[src/rtl/svc_pix_pattern.sv]
// rtl/svc_pix_pattern.sv - raster test-pattern pixel source (solid, bars, checker, gradient) on a valid/ready stream
// Optional: define SVC_PIX_PATTERN_BORDER_EN to force a white one-pixel border around every frame.
module svc_pix_pattern #(
    parameter int H_WIDTH     = 12,
    parameter int V_WIDTH     = 12,
    parameter int COLOR_WIDTH = 4,
    parameter int ADDR_WIDTH  = 16,
    parameter int CHECK_SHIFT = 3
) (
    input  logic                   clk,
    input  logic                   rst,
    input  logic                   enable,
    input  logic [H_WIDTH-1:0]     h_visible,
    input  logic [V_WIDTH-1:0]     v_visible,
    input  logic [1:0]             pattern,
    input  logic [COLOR_WIDTH-1:0] solid_red,
    input  logic [COLOR_WIDTH-1:0] solid_grn,
    input  logic [COLOR_WIDTH-1:0] solid_blu,
    output logic                   m_pix_valid,
    output logic [COLOR_WIDTH-1:0] m_pix_red,
    output logic [COLOR_WIDTH-1:0] m_pix_grn,
    output logic [COLOR_WIDTH-1:0] m_pix_blu,
    output logic [H_WIDTH-1:0]     m_pix_x,
    output logic [V_WIDTH-1:0]     m_pix_y,
    output logic [ADDR_WIDTH-1:0]  m_pix_addr,
    input  logic                   m_pix_ready,
    output logic                   frame_start
);
    localparam int CW = COLOR_WIDTH;
    localparam int PW = 3 * COLOR_WIDTH;

    typedef enum logic {S_IDLE, S_RUN} state_t;

    state_t             state;
    logic [1:0]         pat_q;
    logic [PW-1:0]      solid_q;
    logic [H_WIDTH-1:0] bar_cnt;
    logic [2:0]         bar_idx;

    logic               last_x, last_y, frame_end, load_new;
    logic [H_WIDTH-1:0] nx, ld_x, nbc;
    logic [V_WIDTH-1:0] ny, ld_y;
    logic [ADDR_WIDTH-1:0] na;
    logic [2:0]         nbi, ld_bi;
    logic [1:0]         use_pat;
    logic [PW-1:0]      use_solid, col;
    logic [CW-1:0]      grad_b;

    // Bar order: white, yellow, cyan, green, magenta, red, blue, black.
    function automatic logic [PW-1:0] bar_color(input logic [2:0] idx);
        logic [2:0] rgb;
        case (idx)
            3'd0:    rgb = 3'b111;
            3'd1:    rgb = 3'b110;
            3'd2:    rgb = 3'b011;
            3'd3:    rgb = 3'b010;
            3'd4:    rgb = 3'b101;
            3'd5:    rgb = 3'b100;
            3'd6:    rgb = 3'b001;
            default: rgb = 3'b000;
        endcase
        return {{CW{rgb[2]}}, {CW{rgb[1]}}, {CW{rgb[0]}}};
    endfunction

    // Everything below describes the pixel that will be registered on the next load.
    always_comb begin
        last_x    = (m_pix_x == h_visible - H_WIDTH'(1));
        last_y    = (m_pix_y == v_visible - V_WIDTH'(1));
        frame_end = last_x && last_y;

        nx  = m_pix_x + H_WIDTH'(1);
        ny  = m_pix_y;
        nbc = bar_cnt + H_WIDTH'(1);
        nbi = bar_idx;
        if (last_x) begin
            nx  = '0;
            nbc = '0;
            nbi = '0;
            ny  = last_y ? '0 : m_pix_y + V_WIDTH'(1);
        end else if (nbc == (h_visible >> 3)) begin
            nbc = '0;
            if (bar_idx != 3'd7)
                nbi = bar_idx + 3'd1;
        end
        na = frame_end ? '0 : m_pix_addr + ADDR_WIDTH'(1);

        load_new  = (state == S_IDLE) || frame_end;
        ld_x      = (state == S_IDLE) ? '0 : nx;
        ld_y      = (state == S_IDLE) ? '0 : ny;
        ld_bi     = (state == S_IDLE) ? '0 : nbi;
        use_pat   = load_new ? pattern : pat_q;
        use_solid = load_new ? {solid_red, solid_grn, solid_blu} : solid_q;

        grad_b = ld_x[CW-1:0] + ld_y[CW-1:0];
        col    = '0;
        case (use_pat)
            2'd0:    col = use_solid;
            2'd1:    col = bar_color(ld_bi);
            2'd2:    col = (ld_x[CHECK_SHIFT] ^ ld_y[CHECK_SHIFT]) ? {PW{1'b1}} : '0;
            default: col = {ld_x[CW-1:0], ld_y[CW-1:0], grad_b};
        endcase
`ifdef SVC_PIX_PATTERN_BORDER_EN
        if (ld_x == '0 || ld_x == h_visible - H_WIDTH'(1) ||
            ld_y == '0 || ld_y == v_visible - V_WIDTH'(1))
            col = {PW{1'b1}};
`endif
    end

    always_ff @(posedge clk) begin
        if (rst) begin
            state       <= S_IDLE;
            pat_q       <= '0;
            solid_q     <= '0;
            bar_cnt     <= '0;
            bar_idx     <= '0;
            m_pix_valid <= 1'b0;
            m_pix_x     <= '0;
            m_pix_y     <= '0;
            m_pix_addr  <= '0;
            frame_start <= 1'b0;
            {m_pix_red, m_pix_grn, m_pix_blu} <= '0;
        end else begin
            frame_start <= 1'b0;
            case (state)
                S_IDLE: begin
                    if (enable) begin
                        pat_q       <= pattern;
                        solid_q     <= {solid_red, solid_grn, solid_blu};
                        m_pix_x     <= '0;
                        m_pix_y     <= '0;
                        m_pix_addr  <= '0;
                        bar_cnt     <= '0;
                        bar_idx     <= '0;
                        m_pix_valid <= 1'b1;
                        {m_pix_red, m_pix_grn, m_pix_blu} <= col;
                        state       <= S_RUN;
                    end
                end
                default: begin
                    if (m_pix_valid && m_pix_ready) begin
                        frame_start <= (m_pix_x == '0) && (m_pix_y == '0);
                        if (frame_end && !enable) begin
                            m_pix_valid <= 1'b0;
                            m_pix_x     <= '0;
                            m_pix_y     <= '0;
                            m_pix_addr  <= '0;
                            bar_cnt     <= '0;
                            bar_idx     <= '0;
                            state       <= S_IDLE;
                        end else begin
                            if (frame_end) begin
                                pat_q   <= pattern;
                                solid_q <= {solid_red, solid_grn, solid_blu};
                            end
                            m_pix_x    <= nx;
                            m_pix_y    <= ny;
                            m_pix_addr <= na;
                            bar_cnt    <= nbc;
                            bar_idx    <= nbi;
                            {m_pix_red, m_pix_grn, m_pix_blu} <= col;
                        end
                    end
                end
            endcase
        end
    end
endmodule

[config.mk]
export PLATFORM = ihp-sg13g2
export DESIGN_NAME = svc_pix_pattern
export DESIGN_NICKNAME = d
export VERILOG_FILES = /design/src/rtl/svc_pix_pattern.sv
export SDC_FILE = /design/constraint.sdc
export NUM_CORES = 1
export LEC_CHECK = 0
export ABC_AREA = 1
export BUFFER_PORTS_ARGS = -buffer_cell sg13g2_buf_4
export CAP_MARGIN = 30
export CORE_MARGIN = 35
export CORE_UTILIZATION = 45
export CTS_BUF_LIST = sg13g2_buf_16
export DETAILED_ROUTE_END_ITERATION = 10
export PLACE_DENSITY = 0.7
export SYNTH_ARGS = -nofsm -noshare
export SYNTH_HDL_FRONTEND = slang
export SYNTH_SLANG_ARGS = --single-unit
[constraint.sdc]
create_clock -name clk -period 2.96 [get_ports clk]
set_clock_uncertainty 0.15 [all_clocks]
set_input_delay 0.592 -clock clk [delete_from_list [all_inputs] [get_ports clk]]
set_output_delay 0.592 -clock clk [all_outputs]
set_load 0.01 [all_outputs]
=== After elaboration in Yosys (flattened, before gate mapping) ===
Index checks and enable logic that the tools add are counted.

* Bitwise logic cells: 3
* Muxes and demuxes: 65
* Reductions and logical operators: 16
* Add/subtract/negate cells: 8
* Eq/ne operators: 16

{| class="wikitable"
|+ Operators with widths
! cell !! count
|-
| two-way mux 12 bit || 22
|-
| two-way mux 16 bit || 5
|-
| two-way mux 4 bit || 14
|-
| adder 12 x 1 -> 12 bit (second input constant) || 3
|-
| one-hot mux 12 bit (3 select lines) || 1
|-
| equality test 12 bit || 2
|-
| logical NOT 12 bit || 2
|-
| two-way mux 3 bit || 8
|-
| subtractor 12 x 1 -> 12 bit (second input constant) || 2
|-
| one-hot mux 3 bit (7 select lines) || 1
|-
| adder 16 x 1 -> 16 bit (second input constant) || 1
|-
| equality test 12 x 9 -> 1 bit || 1
|-
| two-way mux 2 bit || 6
|-
| equality test 3 bit (second input constant) || 3
|-
| two-way mux 1 bit || 8
|-
| equality test 3 x 2 -> 1 bit (second input constant) || 2
|-
| != test 2 x 1 -> 1 bit (second input constant) || 3
|-
| AND reduction 3 bit || 2
|-
| adder 4 bit || 1
|-
| logical AND 1 bit || 4
|-
| AND reduction 4 bit || 1
|-
| adder 3 x 1 -> 3 bit (second input constant) || 1
|-
| equality test 3 x 1 -> 1 bit (second input constant) || 1
|-
| logical NOT 3 bit || 1
|-
| 12 further kinds || 13
|}

* Output and inout bits: 54
* Bits of input ports: 42
* Bits in registers: 84
* Logic and storage cells: 121

=== Logic depth before layout (Yosys ltp) ===
Gate-level depths: netlist (run 1).

* Depth in word-level cells: 11
* Gate-level depth with buffers: 27
* Gate-level depth less buffers: 26

=== Least setup slack after synthesis (run 1) ===
OpenSTA, ideal clock, no wires.

* Path type: input to register
* Start: input port v_visible[1]
* End: register m_pix_red[1]
* Library setup time: 0.122 ns
* Arrival: 2.355 ns
* Path buffers: 1
* Path slack: 0.333 ns
* Cell stages on the path: 20
* Required time: 2.688 ns
* Cell sequence: nor2_2 -> nand4_1 -> nor3_2 -> nand3_1 -> nor2_2 -> nand2_1 -> nand2_1 -> nand2_2 -> nand2_2 -> nand3_1 -> nor2_2 -> nor2_2 -> buf_8 -> o21ai_1 -> inv_2 -> nor2_2 -> inv_2 -> o21ai_1 -> nor2b_1 -> a21oi_2

* Longest elaborated chain between the ends: 11
* Elaborated cells on any way between the ends: 22
* Those cells by class: add/sub (1); eq/ne (4); mux (11); bitwise (1); reduce/logical (5)

{| class="wikitable"
|+ RTL lines
! what !! line !! RTL
|-
| start: declaration || 14 || <nowiki>input logic [V_WIDTH-1:0] v_visible,</nowiki>
|-
| subtractor 12 x 1 -> 12 bit (*) || 68 || <nowiki>last_y = (m_pix_y == v_visible - V_WIDTH'(1));</nowiki>
|-
| equality test 12 bit (*) || 68 ||
|-
| two-way mux 12 bit || 79 || <nowiki>ny = last_y ? '0 : m_pix_y + V_WIDTH'(1);</nowiki>
|-
| two-way mux 12 bit || 75 || <nowiki>if (last_x) begin</nowiki>
|-
| two-way mux 4 bit || 89 || <nowiki>ld_y = (state == S_IDLE) ? '0 : ny;</nowiki>
|-
| XOR 1 bit || 99 || <nowiki>2'd2: col = (ld_x[CHECK_SHIFT] ^ ld_y[CHECK_SHIFT]) ? {PW{1'b1}} : '0;</nowiki>
|-
| two-way mux 12 bit || 99 ||
|-
| one-hot mux 12 bit (3 select lines) || 96 || <nowiki>case (use_pat)</nowiki>
|-
| two-way mux 4 bit || 142 || <nowiki>if (frame_end && !enable) begin</nowiki>
|-
| two-way mux 4 bit || 140 || <nowiki>if (m_pix_valid && m_pix_ready) begin</nowiki>
|-
| two-way mux 4 bit || 124 || <nowiki>case (state)</nowiki>
|-
| end signal: assignment || 135 || <nowiki>{m_pix_red, m_pix_grn, m_pix_blu} <= col;</nowiki>
|-
| end signal: assignment || 160 || <nowiki>{m_pix_red, m_pix_grn, m_pix_blu} <= col;</nowiki>
|-
| end: declaration || 20 || <nowiki>output logic [COLOR_WIDTH-1:0] m_pix_red,</nowiki>
|}

Every way passes the cells marked *; elsewhere a longest branch is shown, timed or not. The select of a mux whose other input is x is not followed.
A chain may end at the register's enable or synchronous reset.

=== Final worst setup path (run 1) ===
* Start: input port h_visible[0]
* End: register m_pix_blu[3]

* Longest elaborated chain between the ends: 10
* Elaborated cells on any way between the ends: 34
* Those cells by class: add/sub (2); eq/ne (10); mux (15); bitwise (1); reduce/logical (6)

{| class="wikitable"
|+ RTL lines
! what !! line !! RTL
|-
| start: declaration || 13 || <nowiki>input logic [H_WIDTH-1:0] h_visible,</nowiki>
|-
| subtractor 12 x 1 -> 12 bit (*) || 67 || <nowiki>last_x = (m_pix_x == h_visible - H_WIDTH'(1));</nowiki>
|-
| equality test 12 bit (*) || 67 ||
|-
| two-way mux 3 bit, or another cell as far along || 75 ||
|-
| two-way mux 3 bit, or another cell as far along || 90 || <nowiki>ld_bi = (state == S_IDLE) ? '0 : nbi;</nowiki>
|-
| equality test 3 bit, or another cell as far along || 52 || <nowiki>case (idx)</nowiki>
|-
| one-hot mux 3 bit (7 select lines), or another cell as far along || 52 ||
|-
| one-hot mux 12 bit (3 select lines) || 96 ||
|-
| two-way mux 4 bit || 142 ||
|-
| two-way mux 4 bit || 140 ||
|-
| two-way mux 4 bit || 124 ||
|-
| end signal: assignment || 135 ||
|-
| end signal: assignment || 160 ||
|-
| end: declaration || 22 || <nowiki>output logic [COLOR_WIDTH-1:0] m_pix_blu,</nowiki>
|}

Marked as above.

==> impl_metrics.py, run 1 <==
metrics = {
    "power": {
        "pwr_density_cell_nw_per_um2": 246,
        "cellLeakagePower_nw": 588,
        "ir_drop_mv": 3.73,
    },
    "clock_network": {
        "cts-buffers-inserted": 17,
        "clkTransAtPathRegs_ns": 0.03,
        "worstSkewPairLatency_ns": 0.22,
        "cts.path.max_buffers": 2,
        "cts_max_level": 4,
        "cts_tree": "done",
        "clock-sinks": 84,
        "clockRootBuffer": "buf_16",
    },
    "global_route": {
        "antenna_found_initial": 0,
        "track_usage": 0.0596,
        "gr-total-overflow": 0,
        "grt_max_degree": 17,
        "grt_pass1_wl_um": 32900,
        "grt_pass1_vias": 5145,
    },
    "setup_path": {
        "cp_top_family": "simple AND/OR/NAND/NOR gates",
        "critical_path_buf_inv_count": 4,
        "r2r_cells": 18,
        "cpMostUsedCell": "nand2_1",
        "r2r_end": "m_pix_red[1]",
        "path_max_fanout": 8,
        "cp.arrival_ns": 2.69,
        "critPathKind": "input port to register",
        "rr_startpoint": "bar_cnt[0]",
        "cp.required_ns": 2.91,
        "regToRegSetupSlack_ns": 0.52,
        "slowest_stage": "nand3_1",
        "critPathLaunchType": "input port",
        "cpPeakStageDelay_ns": 0.17,
        "end_kind": "register",
    },
    "synth": {
        "post_synth.cell_area_avg_um2": 13.1,
        "ys_dominant_reg_cell": "dfrbpq_1",
        "synth_cells": 745,
        "ys_warn_count": 1,
        "yosys.cell_types.count": 31,
        "ys_ff_latch": 84,
        "ys_seq_area_frac": 0.422,
        "synth_area_um2": 9750,
    },
    "floorplanning": {
        "core_um2": 21100,
        "n_tap_cell": 0,
        "die-area_um2": 47200,
        "initial_core_util": 0.462,
        "die_w_um": 217,
        "io_pins": 96,
        "fp.dieH_um": 217,
        "rows": 38,
    },
    "cells_and_area": {
        "syn2layout_area_growth_pct": 30.4,
        "regArea_um2": 4120,
        "fillers": 1205,
        "design_area_um2": 12700,
        "layout_commonest_cell": "nand2_1",
        "antenna_cells": 0,
        "multi_input_area_um2": 4900,
        "final_cell_mix": "nand2_1, inv_1, buf_4",
        "drive_gt1_frac": 0.158,
        "nets": 1005,
    },
    "timing": {
        "period_needed_ns": 2.75,
        "setup_viol": 0,
        "worstMarginPinSlew_ns": 0.304,
        "hold_viol_final": 0,
        "finalCritPeriodShare": 0.928,
        "fin_setup_tns_ns": 0,
        "fmax_ghz": 0.364,
        "finalWorstSetupSlack_ns": 0.214,
        "maxSlewViolCount": 0,
        "drv_fanout": 1,
        "slew_headroom": 0.879,
    },
    "status": {
        "status": "complete, but fails checks",
        "violations": "fanout limit",
    },
    "routing": {
        "drc": 0,
        "first_pass_iters": 4,
        "vias_per_cell": 5.23,
        "metal2_length_um": 11300,
        "ant_nets": 0,
        "avgRoutedWirePerCell_um": 21.9,
        "drt_wl_total_um": 21300,
        "wl_metal4_um": 355,
        "vias": 5088,
        "drtIter0Drc": 221,
        "wl_metal3_um": 9670,
    },
    "min_path": {
        "hold_depth": 2,
        "hold_class": "register to register",
        "holdPathEnd": "pat_q[1]",
        "hold_path.startpoint": "pat_q[1]",
    },
    "placement": {
        "dp_hpwl_um": 17700,
        "globalplace.congestion": 0.520,
        "port_buffers": 95,
        "dpl_cell_area_um2": 11800,
        "post-place-ws_ns": -0.0171,
    },
    "flow_run": {
        "cap_viol_max_count": 0,
    },
}
## where the power goes
| group | switching (mW) | internal, mW |
|---|---|---|
| registers | 0.0267 | 1.60 |
| clock network | 0.375 | 0.840 |
| logic | 0.171 | 0.123 |
| total | 0.572 | 2.56 |
## metrics by stage
step | utilization | power, mW | hold slack (ns) | instances
floorplan | - | 1.80 | 0.120 | 828
CTS | 0.601 | 3.15 | 0.159 | 971
global route | 0.602 | 3.23 | 0.178 | 973
global placement | 0.562 | 1.93 | 0.143 | 942
finish | 0.602 | 3.13 | 0.151 | 973
detailed placement | 0.562 | 1.93 | 0.152 | 942
## state kept, by name, indices dropped and copies added (netlist names)
register     cells
m_pix_addr      16
bar_cnt         12
m_pix_x         12
m_pix_y         12
solid_q         12
m_pix_blu        4
m_pix_grn        4
m_pix_red        4
bar_idx          3
pat_q            2
frame_start      1
m_pix_valid      1
state            1
## what timing repair did
item | CTS | global route
endpoints found under the setup margin | 0 | 5
setup buffers | 0 | 2
resized for setup | 0 | 0
hold buffers | 0 | 0
## synth_stat cells, types with 2 or more instances
master,number,share of area
nand2_1,128,0.095
nor2_1,92,0.068
inv_1,88,0.049
dfrbpq_1,84,0.42
o21ai_1,62,0.058
a21oi_1,52,0.048
nor3_1,47,0.044
xnor2_1,34,0.051
nand3_1,29,0.027
buf_1,20,0.015
nor2b_1,16,0.015
nor2_2,14,0.016
nand4_1,11,0.012
xor2_1,11,0.016
nand2_2,10,0.011
and2_1,7,0.0065
nand2b_1,7,0.0065
a22oi_1,6,0.0067
inv_2,6,0.0045
nor4_1,5,0.0056
a21oi_2,3,0.0045
a21o_1,2,0.0026
nand3b_1,2,0.0026
nor3_2,2,0.0034
## worst max path at each step
stage / start / end / slack (ns) / cells past startpoint
2_1_floorplan: v_visible[1] / m_pix_red[1] / 0.33 / 20
3_3_place_gp: h_visible[0] / m_pix_blu[3] / 0.008 / 24
3_5_place_dp: h_visible[0] / m_pix_blu[3] / -0.02 / 24
4_1_cts: h_visible[0] / m_pix_blu[3] / 0.23 / 24
5_1_grt: h_visible[0] / m_pix_grn[3] / -0.01 / 22
6_report: h_visible[0] / m_pix_blu[3] / 0.21 / 25
## area by class of cell
| cell class | instances | share of cell area |
|---|---|---|
| clock buffer | 17 | 0.0607 |
| inverter | 95 | 0.0420 |
| sequential | 84 | 0.324 |
| clock inverter | 12 | 0.00514 |
| timing repair buffer | 139 | 0.135 |
| tie | 84 | 0.0480 |
| multi-input combinational | 542 | 0.386 |
## worst min-delay path: stages, from the launching register on
cell and delay [ns]:
dfrbpq_1 0.16, inv_1 0.05, a21oi_1 0.06
## per-layer routing
layer | GRT usage | vias to the layer above | part of all wire
Metal2 | 0.144 | 2192 | 0.53
Metal3 | 0.0993 | 60 | 0.45
Metal5 | 0 | - | 0
Metal4 | 0 | 0 | 0.017
Metal1 | - | 2836 | -
## kinds of logic after synthesis
logic type      count (synthesis)  share of synthesized area
simple gates                  371                      0.314
compound gates                126                      0.121
buf+inv                       118                     0.0744
flops                          84                      0.422
xor+xnor                       45                     0.0670
other cells                     1                   0.000744
No activity file was read; power rests on OpenSTA's default activity.
==> inputs of run 2 (changes only) <==
--- a/config.mk
+++ b/config.mk
@@ -5,7 +5,6 @@
 export SDC_FILE = /design/constraint.sdc
 export NUM_CORES = 1
 export LEC_CHECK = 0
-export ABC_AREA = 1
 export BUFFER_PORTS_ARGS = -buffer_cell sg13g2_buf_4
 export CAP_MARGIN = 30
 export CORE_MARGIN = 35
==> constraint.sdc (replaced) <==
create_clock -name clk -period 3.14 [get_ports clk]
set_clock_uncertainty 0.15 [all_clocks]
set_input_delay 0.628 -clock clk [delete_from_list [all_inputs] [get_ports clk]]
set_output_delay 0.628 -clock clk [all_outputs]
set_load 0.01 [all_outputs]
==> run 2 against run 1 <==
Effect of this change:
- the run still ends with fanout limit unresolved
- core utilization is 3.3 points lower
- non-clock buffer count increased by 4
- routed wire length increased by 12%
- sequential share of layout area is 1.5 points lower
- via count increased by 5.8%
- combinational power down 17%
- design area rose by 4.7%
- critical path depth is 12 lower
- register-to-register slack barely moved
- total power fell by 7.6%
- cell count down 4.2%
- first-iteration DRC count rose by 38%
==> impl_metrics.py, run 2 <==
metrics = {
    "cells_and_area": {
        "largest_reg_flops": 16,
        "drive_gt1_frac": 0.136,
        "fillers": 1352,
        "nets": 964,
        "syn2layout_area_growth_pct": 23.6,
        "final_cell_mix": "buf_4, dfrbpq_1, tiehi",
        "antenna_cells": 0,
        "layout_commonest_cell": "buf_4",
        "regMostFlops": "m_pix_addr",
    },
    "setup_path": {
        "critPathKind": "input port to register",
        "slowest_stage": "or4_1",
        "critPathLaunchType": "input port",
        "cp_cell_sequence": "buf_4 -> or4_1 -> nor4_2 -> mux2_1 -> a221oi_1 -> or4_1 -> or2_1 -> o21ai_1 -> buf_1 -> nor2b_2 -> buf_1 -> nand2_1 -> a21oi_1",
        "cpPeakStageDelay_ns": 0.31,
        "path_max_fanout": 8,
        "critical_path_buf_inv_count": 3,
        "cp_top_family": "simple AND/OR/NAND/NOR gates",
        "cp.required_ns": 3.08,
        "end_kind": "register",
        "cp.arrival_ns": 2.74,
    },
    "status": {
        "violations": "fanout limit",
        "status": "complete, but fails checks",
    },
    "power": {
        "pwr_density_cell_nw_per_um2": 217,
        "ir_drop_mv": 6.75,
        "p_total_mw": 2.89,
        "cellLeakagePower_nw": 693,
    },
    "floorplanning": {
        "core_um2": 23400,
        "die_w_um": 225,
        "fp.dieH_um": 225,
        "n_tap_cell": 0,
        "die-area_um2": 50500,
        "rows": 40,
        "io_pins": 96,
        "initial_core_util": 0.461,
    },
    "global_route": {
        "grt_pass1_vias": 5476,
        "grt_pass1_wl_um": 36900,
        "antenna_found_initial": 0,
        "grtUsagemetal3": 0.0994,
        "track_usage": 0.0626,
        "use_metal4": 0.000422,
        "use_metal2": 0.156,
        "gr-total-overflow": 0,
        "top_usage_layer": "Metal2",
        "grt_max_degree": 17,
    },
    "synth": {
        "synthTopCellsByArea": "dfrbpq_1, nor2_1, nand2_1",
        "ys_warn_count": 1,
        "ys_seq_area_frac": 0.382,
        "synth.most_common_cell": "dfrbpq_1",
        "yosys.cell_types.count": 35,
        "synth_common_cells": "dfrbpq_1, nor2_1, nand2_1",
        "ys_ff_latch": 84,
        "synth_top_area_frac": 0.382,
        "post_synth.cell_area_avg_um2": 14.4,
        "synth_area_leader_cell": "dfrbpq_1",
        "ys_dominant_reg_cell": "dfrbpq_1",
        "synth_area_um2": 10800,
        "synth_cells": 746,
    },
    "timing": {
        "drv_fanout": 1,
        "slew_headroom": 0.862,
        "period_needed_ns": 2.80,
        "fin_setup_tns_ns": 0,
        "hold_viol_final": 0,
        "maxSlewViolCount": 0,
        "finalCritPeriodShare": 0.892,
        "fmax_ghz": 0.357,
        "setup_viol": 0,
        "rsz0062_at_grt": "no",
        "worstMarginPinSlew_ns": 0.346,
    },
    "clock_network": {
        "clkTransAtPathRegs_ns": 0.03,
        "cts_max_level": 4,
        "hold_buffers": 0,
        "cts_resized": 0,
        "cts.path.max_buffers": 2,
        "cts_tree": "done",
        "clock-sinks": 84,
        "clockRootBuffer": "buf_16",
        "worstSkewPairLatency_ns": 0.22,
        "cts_setup_buffers": 0,
        "cts-buffers-inserted": 17,
    },
    "placement": {
        "globalplace.congestion": 0.522,
        "port_buffers": 95,
        "dp_hpwl_um": 19200,
    },
    "routing": {
        "drt_wl_total_um": 23800,
        "vias": 5384,
        "ant_nets": 0,
        "drc": 0,
        "first_pass_iters": 4,
        "avgRoutedWirePerCell_um": 25.5,
        "vias_per_cell": 5.78,
        "drtIter0Drc": 304,
    },
    "flow_run": {
        "cap_viol_max_count": 0,
    },
    "min_path": {
        "hold_class": "register to register",
    },
}
==> run 2: cell types whose count changed after synthesis, moves of 22 or more <==
cell / previous run / this run
buf_1: 20 / 43
inv_1: 88 / 34
mux2_1: 0 / 22
nand2_1: 128 / 76
nor3_1: 47 / 23
o21ai_1: 62 / 38
==> run 2: layout make-up <==
type                    instances  area (um^2)  area share
flip-flops and latches         84         4120       0.309
repair buffers                143         1760       0.133
inverters                      34          185      0.0139
clock buffers                  17          771      0.0579
tie cells                      84          610      0.0458
multi-input cells             558         5800       0.436
clock inverters                12         65.3     0.00491
==> run 2: stage by stage <==
stage / setup slack [ns] / cell area, um^2 / hold WS (ns) / util / std cells
floorplan: 0.434 / 11400 / 0.127 / - / 829
global placement: 0.125 / 12500 / 0.137 / 0.534 / 903
detailed placement: 0.120 / 12500 / 0.142 / 0.534 / 903
CTS: 0.379 / 13300 / 0.150 / 0.569 / 932
global route: 0.206 / 13300 / 0.158 / 0.569 / 932
finish: 0.338 / 13300 / 0.149 / 0.569 / 932
==> run 2: cell families after synthesis <==
kind of cell,synth area share
AND/OR/NAND/NOR,0.274
AO/OA/AOI/OAI,0.135
buffers and inverters,0.0784
flip-flops,0.382
XOR/XNOR,0.0903
multiplexers,0.0389
other,0.000674
==> run 2: power breakdown <==
| part | switching [mW] | internal (mW) | total [mW] |
|---|---|---|---|
| logic | 0.135 | 0.109 | 0.245 |
| clock network | 0.355 | 0.791 | 1.15 |
| registers | 0.0140 | 1.49 | 1.50 |
==> run 2: layer usage <==
metal	vias to the layer above	part of all wire	wire, um
Metal5	-	0	0
Metal4	0	0.019	455
Metal3	89	0.44	10500
Metal2	2391	0.54	12800
Metal1	2904	-	-
==> run 2: worst min-delay path: cells and delay by family (launching register included) <==
family | cells | cell delay (ns)
AO/OA/AOI/OAI | 1 | 0.05
flip-flops | 1 | 0.17
AND/OR/NAND/NOR | 1 | 0.04
==> run 2: worst paths after layout <==
path | from | slack, ns | cells past startpoint | to
max | v_visible[1] | 0.34 | 13 | solid_q[2]
min reg2reg | solid_q[0] | 0.15 | 2 | solid_q[0]
min | solid_q[0] | 0.15 | 2 | solid_q[0]
max reg2reg | bar_cnt[2] | 0.53 | 10 | m_pix_blu[2]
==> inputs of run 3 (changes only) <==
--- a/config.mk
+++ b/config.mk
@@ -11,7 +11,7 @@
 export CORE_UTILIZATION = 45
 export CTS_BUF_LIST = sg13g2_buf_16
 export DETAILED_ROUTE_END_ITERATION = 10
-export PLACE_DENSITY = 0.7
+export PLACE_DENSITY = 0.75
 export SYNTH_ARGS = -nofsm -noshare
 export SYNTH_HDL_FRONTEND = slang
 export SYNTH_SLANG_ARGS = --single-unit
==> run 3 against run 2 <==
Effect of this change:
- the run still ends with fanout limit unresolved
- die area stayed put
- register-to-register slack worse by 0.03 ns
- clock power is essentially flat
- routed wire length shrank 0.22%
- critical path type unchanged
- sequential share of layout area is essentially flat
- core utilization about the same
- flip-flop and latch count is the same
- total power about the same
==> impl_metrics.py, run 3 (same netlist as run 2, synthesis figures left out) <==
metrics = {
    "timing": {
        "whs_ns": 0.147,
        "worstMarginPinSlew_ns": 0.324,
        "period_needed_ns": 2.79,
        "maxSlewViolCount": 0,
        "slew_headroom": 0.871,
        "rsz0062_at_grt": "no",
        "drv_fanout": 1,
        "setup_viol": 0,
        "fin_setup_tns_ns": 0,
        "fmax_ghz": 0.358,
        "finalCritPeriodShare": 0.889,
        "hold_viol_final": 0,
    },
    "cells_and_area": {
        "regMostFlops": "m_pix_addr",
        "design_area_um2": 13300,
        "largest_reg_flops": 16,
        "syn2layout_area_growth_pct": 23.5,
        "antenna_cells": 0,
        "layout_commonest_cell": "buf_4",
        "drive_gt1_frac": 0.133,
        "final_cell_mix": "buf_4, dfrbpq_1, tiehi",
        "final_util": 0.569,
        "nets": 966,
    },
    "setup_path": {
        "path_max_fanout": 8,
        "cp.arrival_ns": 2.74,
        "cp.required_ns": 3.09,
        "critPathKind": "input port to register",
        "critPathLaunchType": "input port",
        "end_kind": "register",
    },
    "routing": {
        "vias_per_cell": 5.88,
        "vias": 5491,
        "drt_wl_total_um": 23700,
        "ant_nets": 0,
        "drtIter0Drc": 293,
        "drc": 0,
        "first_pass_iters": 4,
        "avgRoutedWirePerCell_um": 25.4,
    },
    "placement": {
        "globalplace.congestion": 0.537,
        "dp_hpwl_um": 19300,
        "port_buffers": 95,
        "dpl_cell_area_um2": 12500,
    },
    "power": {
        "ir_drop_mv": 4.12,
        "p_sw_mw": 0.506,
        "p_total_mw": 2.89,
        "cellLeakagePower_nw": 704,
        "clkPwrFrac": 0.397,
        "power_frac_comb": 0.084,
        "switching_share": 0.175,
        "pwr-share-seq": 0.519,
        "p_int_mw": 2.38,
        "pwr_density_cell_nw_per_um2": 217,
    },
    "global_route": {
        "gr-total-overflow": 0,
        "grt_pass1_wl_um": 36600,
        "antenna_found_initial": 0,
        "grt_pass1_vias": 5441,
        "grt_max_degree": 17,
        "track_usage": 0.0622,
    },
    "floorplanning": {
        "initial_core_util": 0.461,
        "die_w_um": 225,
        "fp.dieH_um": 225,
        "io_pins": 96,
        "rows": 40,
        "core_um2": 23400,
        "die-area_um2": 50500,
        "n_tap_cell": 0,
    },
    "clock_network": {
        "cts.path.max_buffers": 2,
        "cts_max_level": 4,
        "clock-sinks": 84,
        "clockRootBuffer": "buf_16",
        "cts_setup_buffers": 0,
        "worstSkewPairLatency_ns": 0.23,
        "cts_tree": "done",
        "cts_resized": 0,
        "clkTransAtPathRegs_ns": 0.03,
        "hold_buffers": 0,
        "cts-buffers-inserted": 17,
    },
    "min_path": {
        "hold_class": "register to register",
    },
    "status": {
        "violations": "fanout limit",
        "status": "complete, but fails checks",
    },
    "flow_run": {
        "cap_viol_max_count": 0,
    },
}
==> run 3: metrics by stage <==
step	setup WS [ns]	cells
final	0.349	934
after global routing	0.238	934
after CTS	0.350	934
after global placement	0.128	905
after floorplan	0.434	829
after detailed placement	0.132	905
==> run 3: cell type report <==
cell class / count / area (um^2)
Clock buffer: 17 / 771
Clock inverter: 12 / 65.3
Fill cell: 1293 / 10100
Inverter: 34 / 185
Multi-Input combinational cell: 558 / 5800
Sequential cell: 84 / 4120
Tie cell: 84 / 610
Timing Repair Buffer: 145 / 1750
==> run 3: worst max-delay path, stage by stage <==
cell,delay (ns)
buf_4,0.07
nor4_2,0.29
a21oi_1,0.12
or4_1,0.21
a21oi_2,0.06
nand4_1,0.22
buf_1,0.18
buf_1,0.16
nor2_1,0.16
a22oi_1,0.11
a221oi_1,0.28
and3_1,0.18
a221oi_1,0.06
==> run 3: final timing paths <==
path	from	endpoint	slack [ns]	cells past startpoint
max	h_visible[0]	m_pix_blu[2]	0.35	13
min	solid_q[9]	solid_q[9]	0.15	2
max reg2reg	bar_cnt[2]	m_pix_blu[2]	0.50	11
min reg2reg	solid_q[9]	solid_q[9]	0.15	2
==> run 3: power groups by stage <==
| stage | Sequential, mW | Clock, mW | Combinational (mW) |
|---|---|---|---|
| after detailed placement | 1.51 | 0 | 0.241 |
| after global placement | 1.51 | 0 | 0.240 |
| after floorplan | 1.51 | 0 | 0.152 |
| after global routing | 1.50 | 1.21 | 0.270 |
| final | 1.50 | 1.15 | 0.243 |
| after CTS | 1.50 | 1.17 | 0.243 |
==> run 3: metal layers <==
metal   up-vias  track usage  share of wire  wire length [um]
Metal1     2909            -              -                 -
Metal2     2448        0.156           0.53             12600
Metal3      134       0.0980           0.44             10400
Metal4        0     0.000928          0.030               706
Metal5        -            0              0                 0
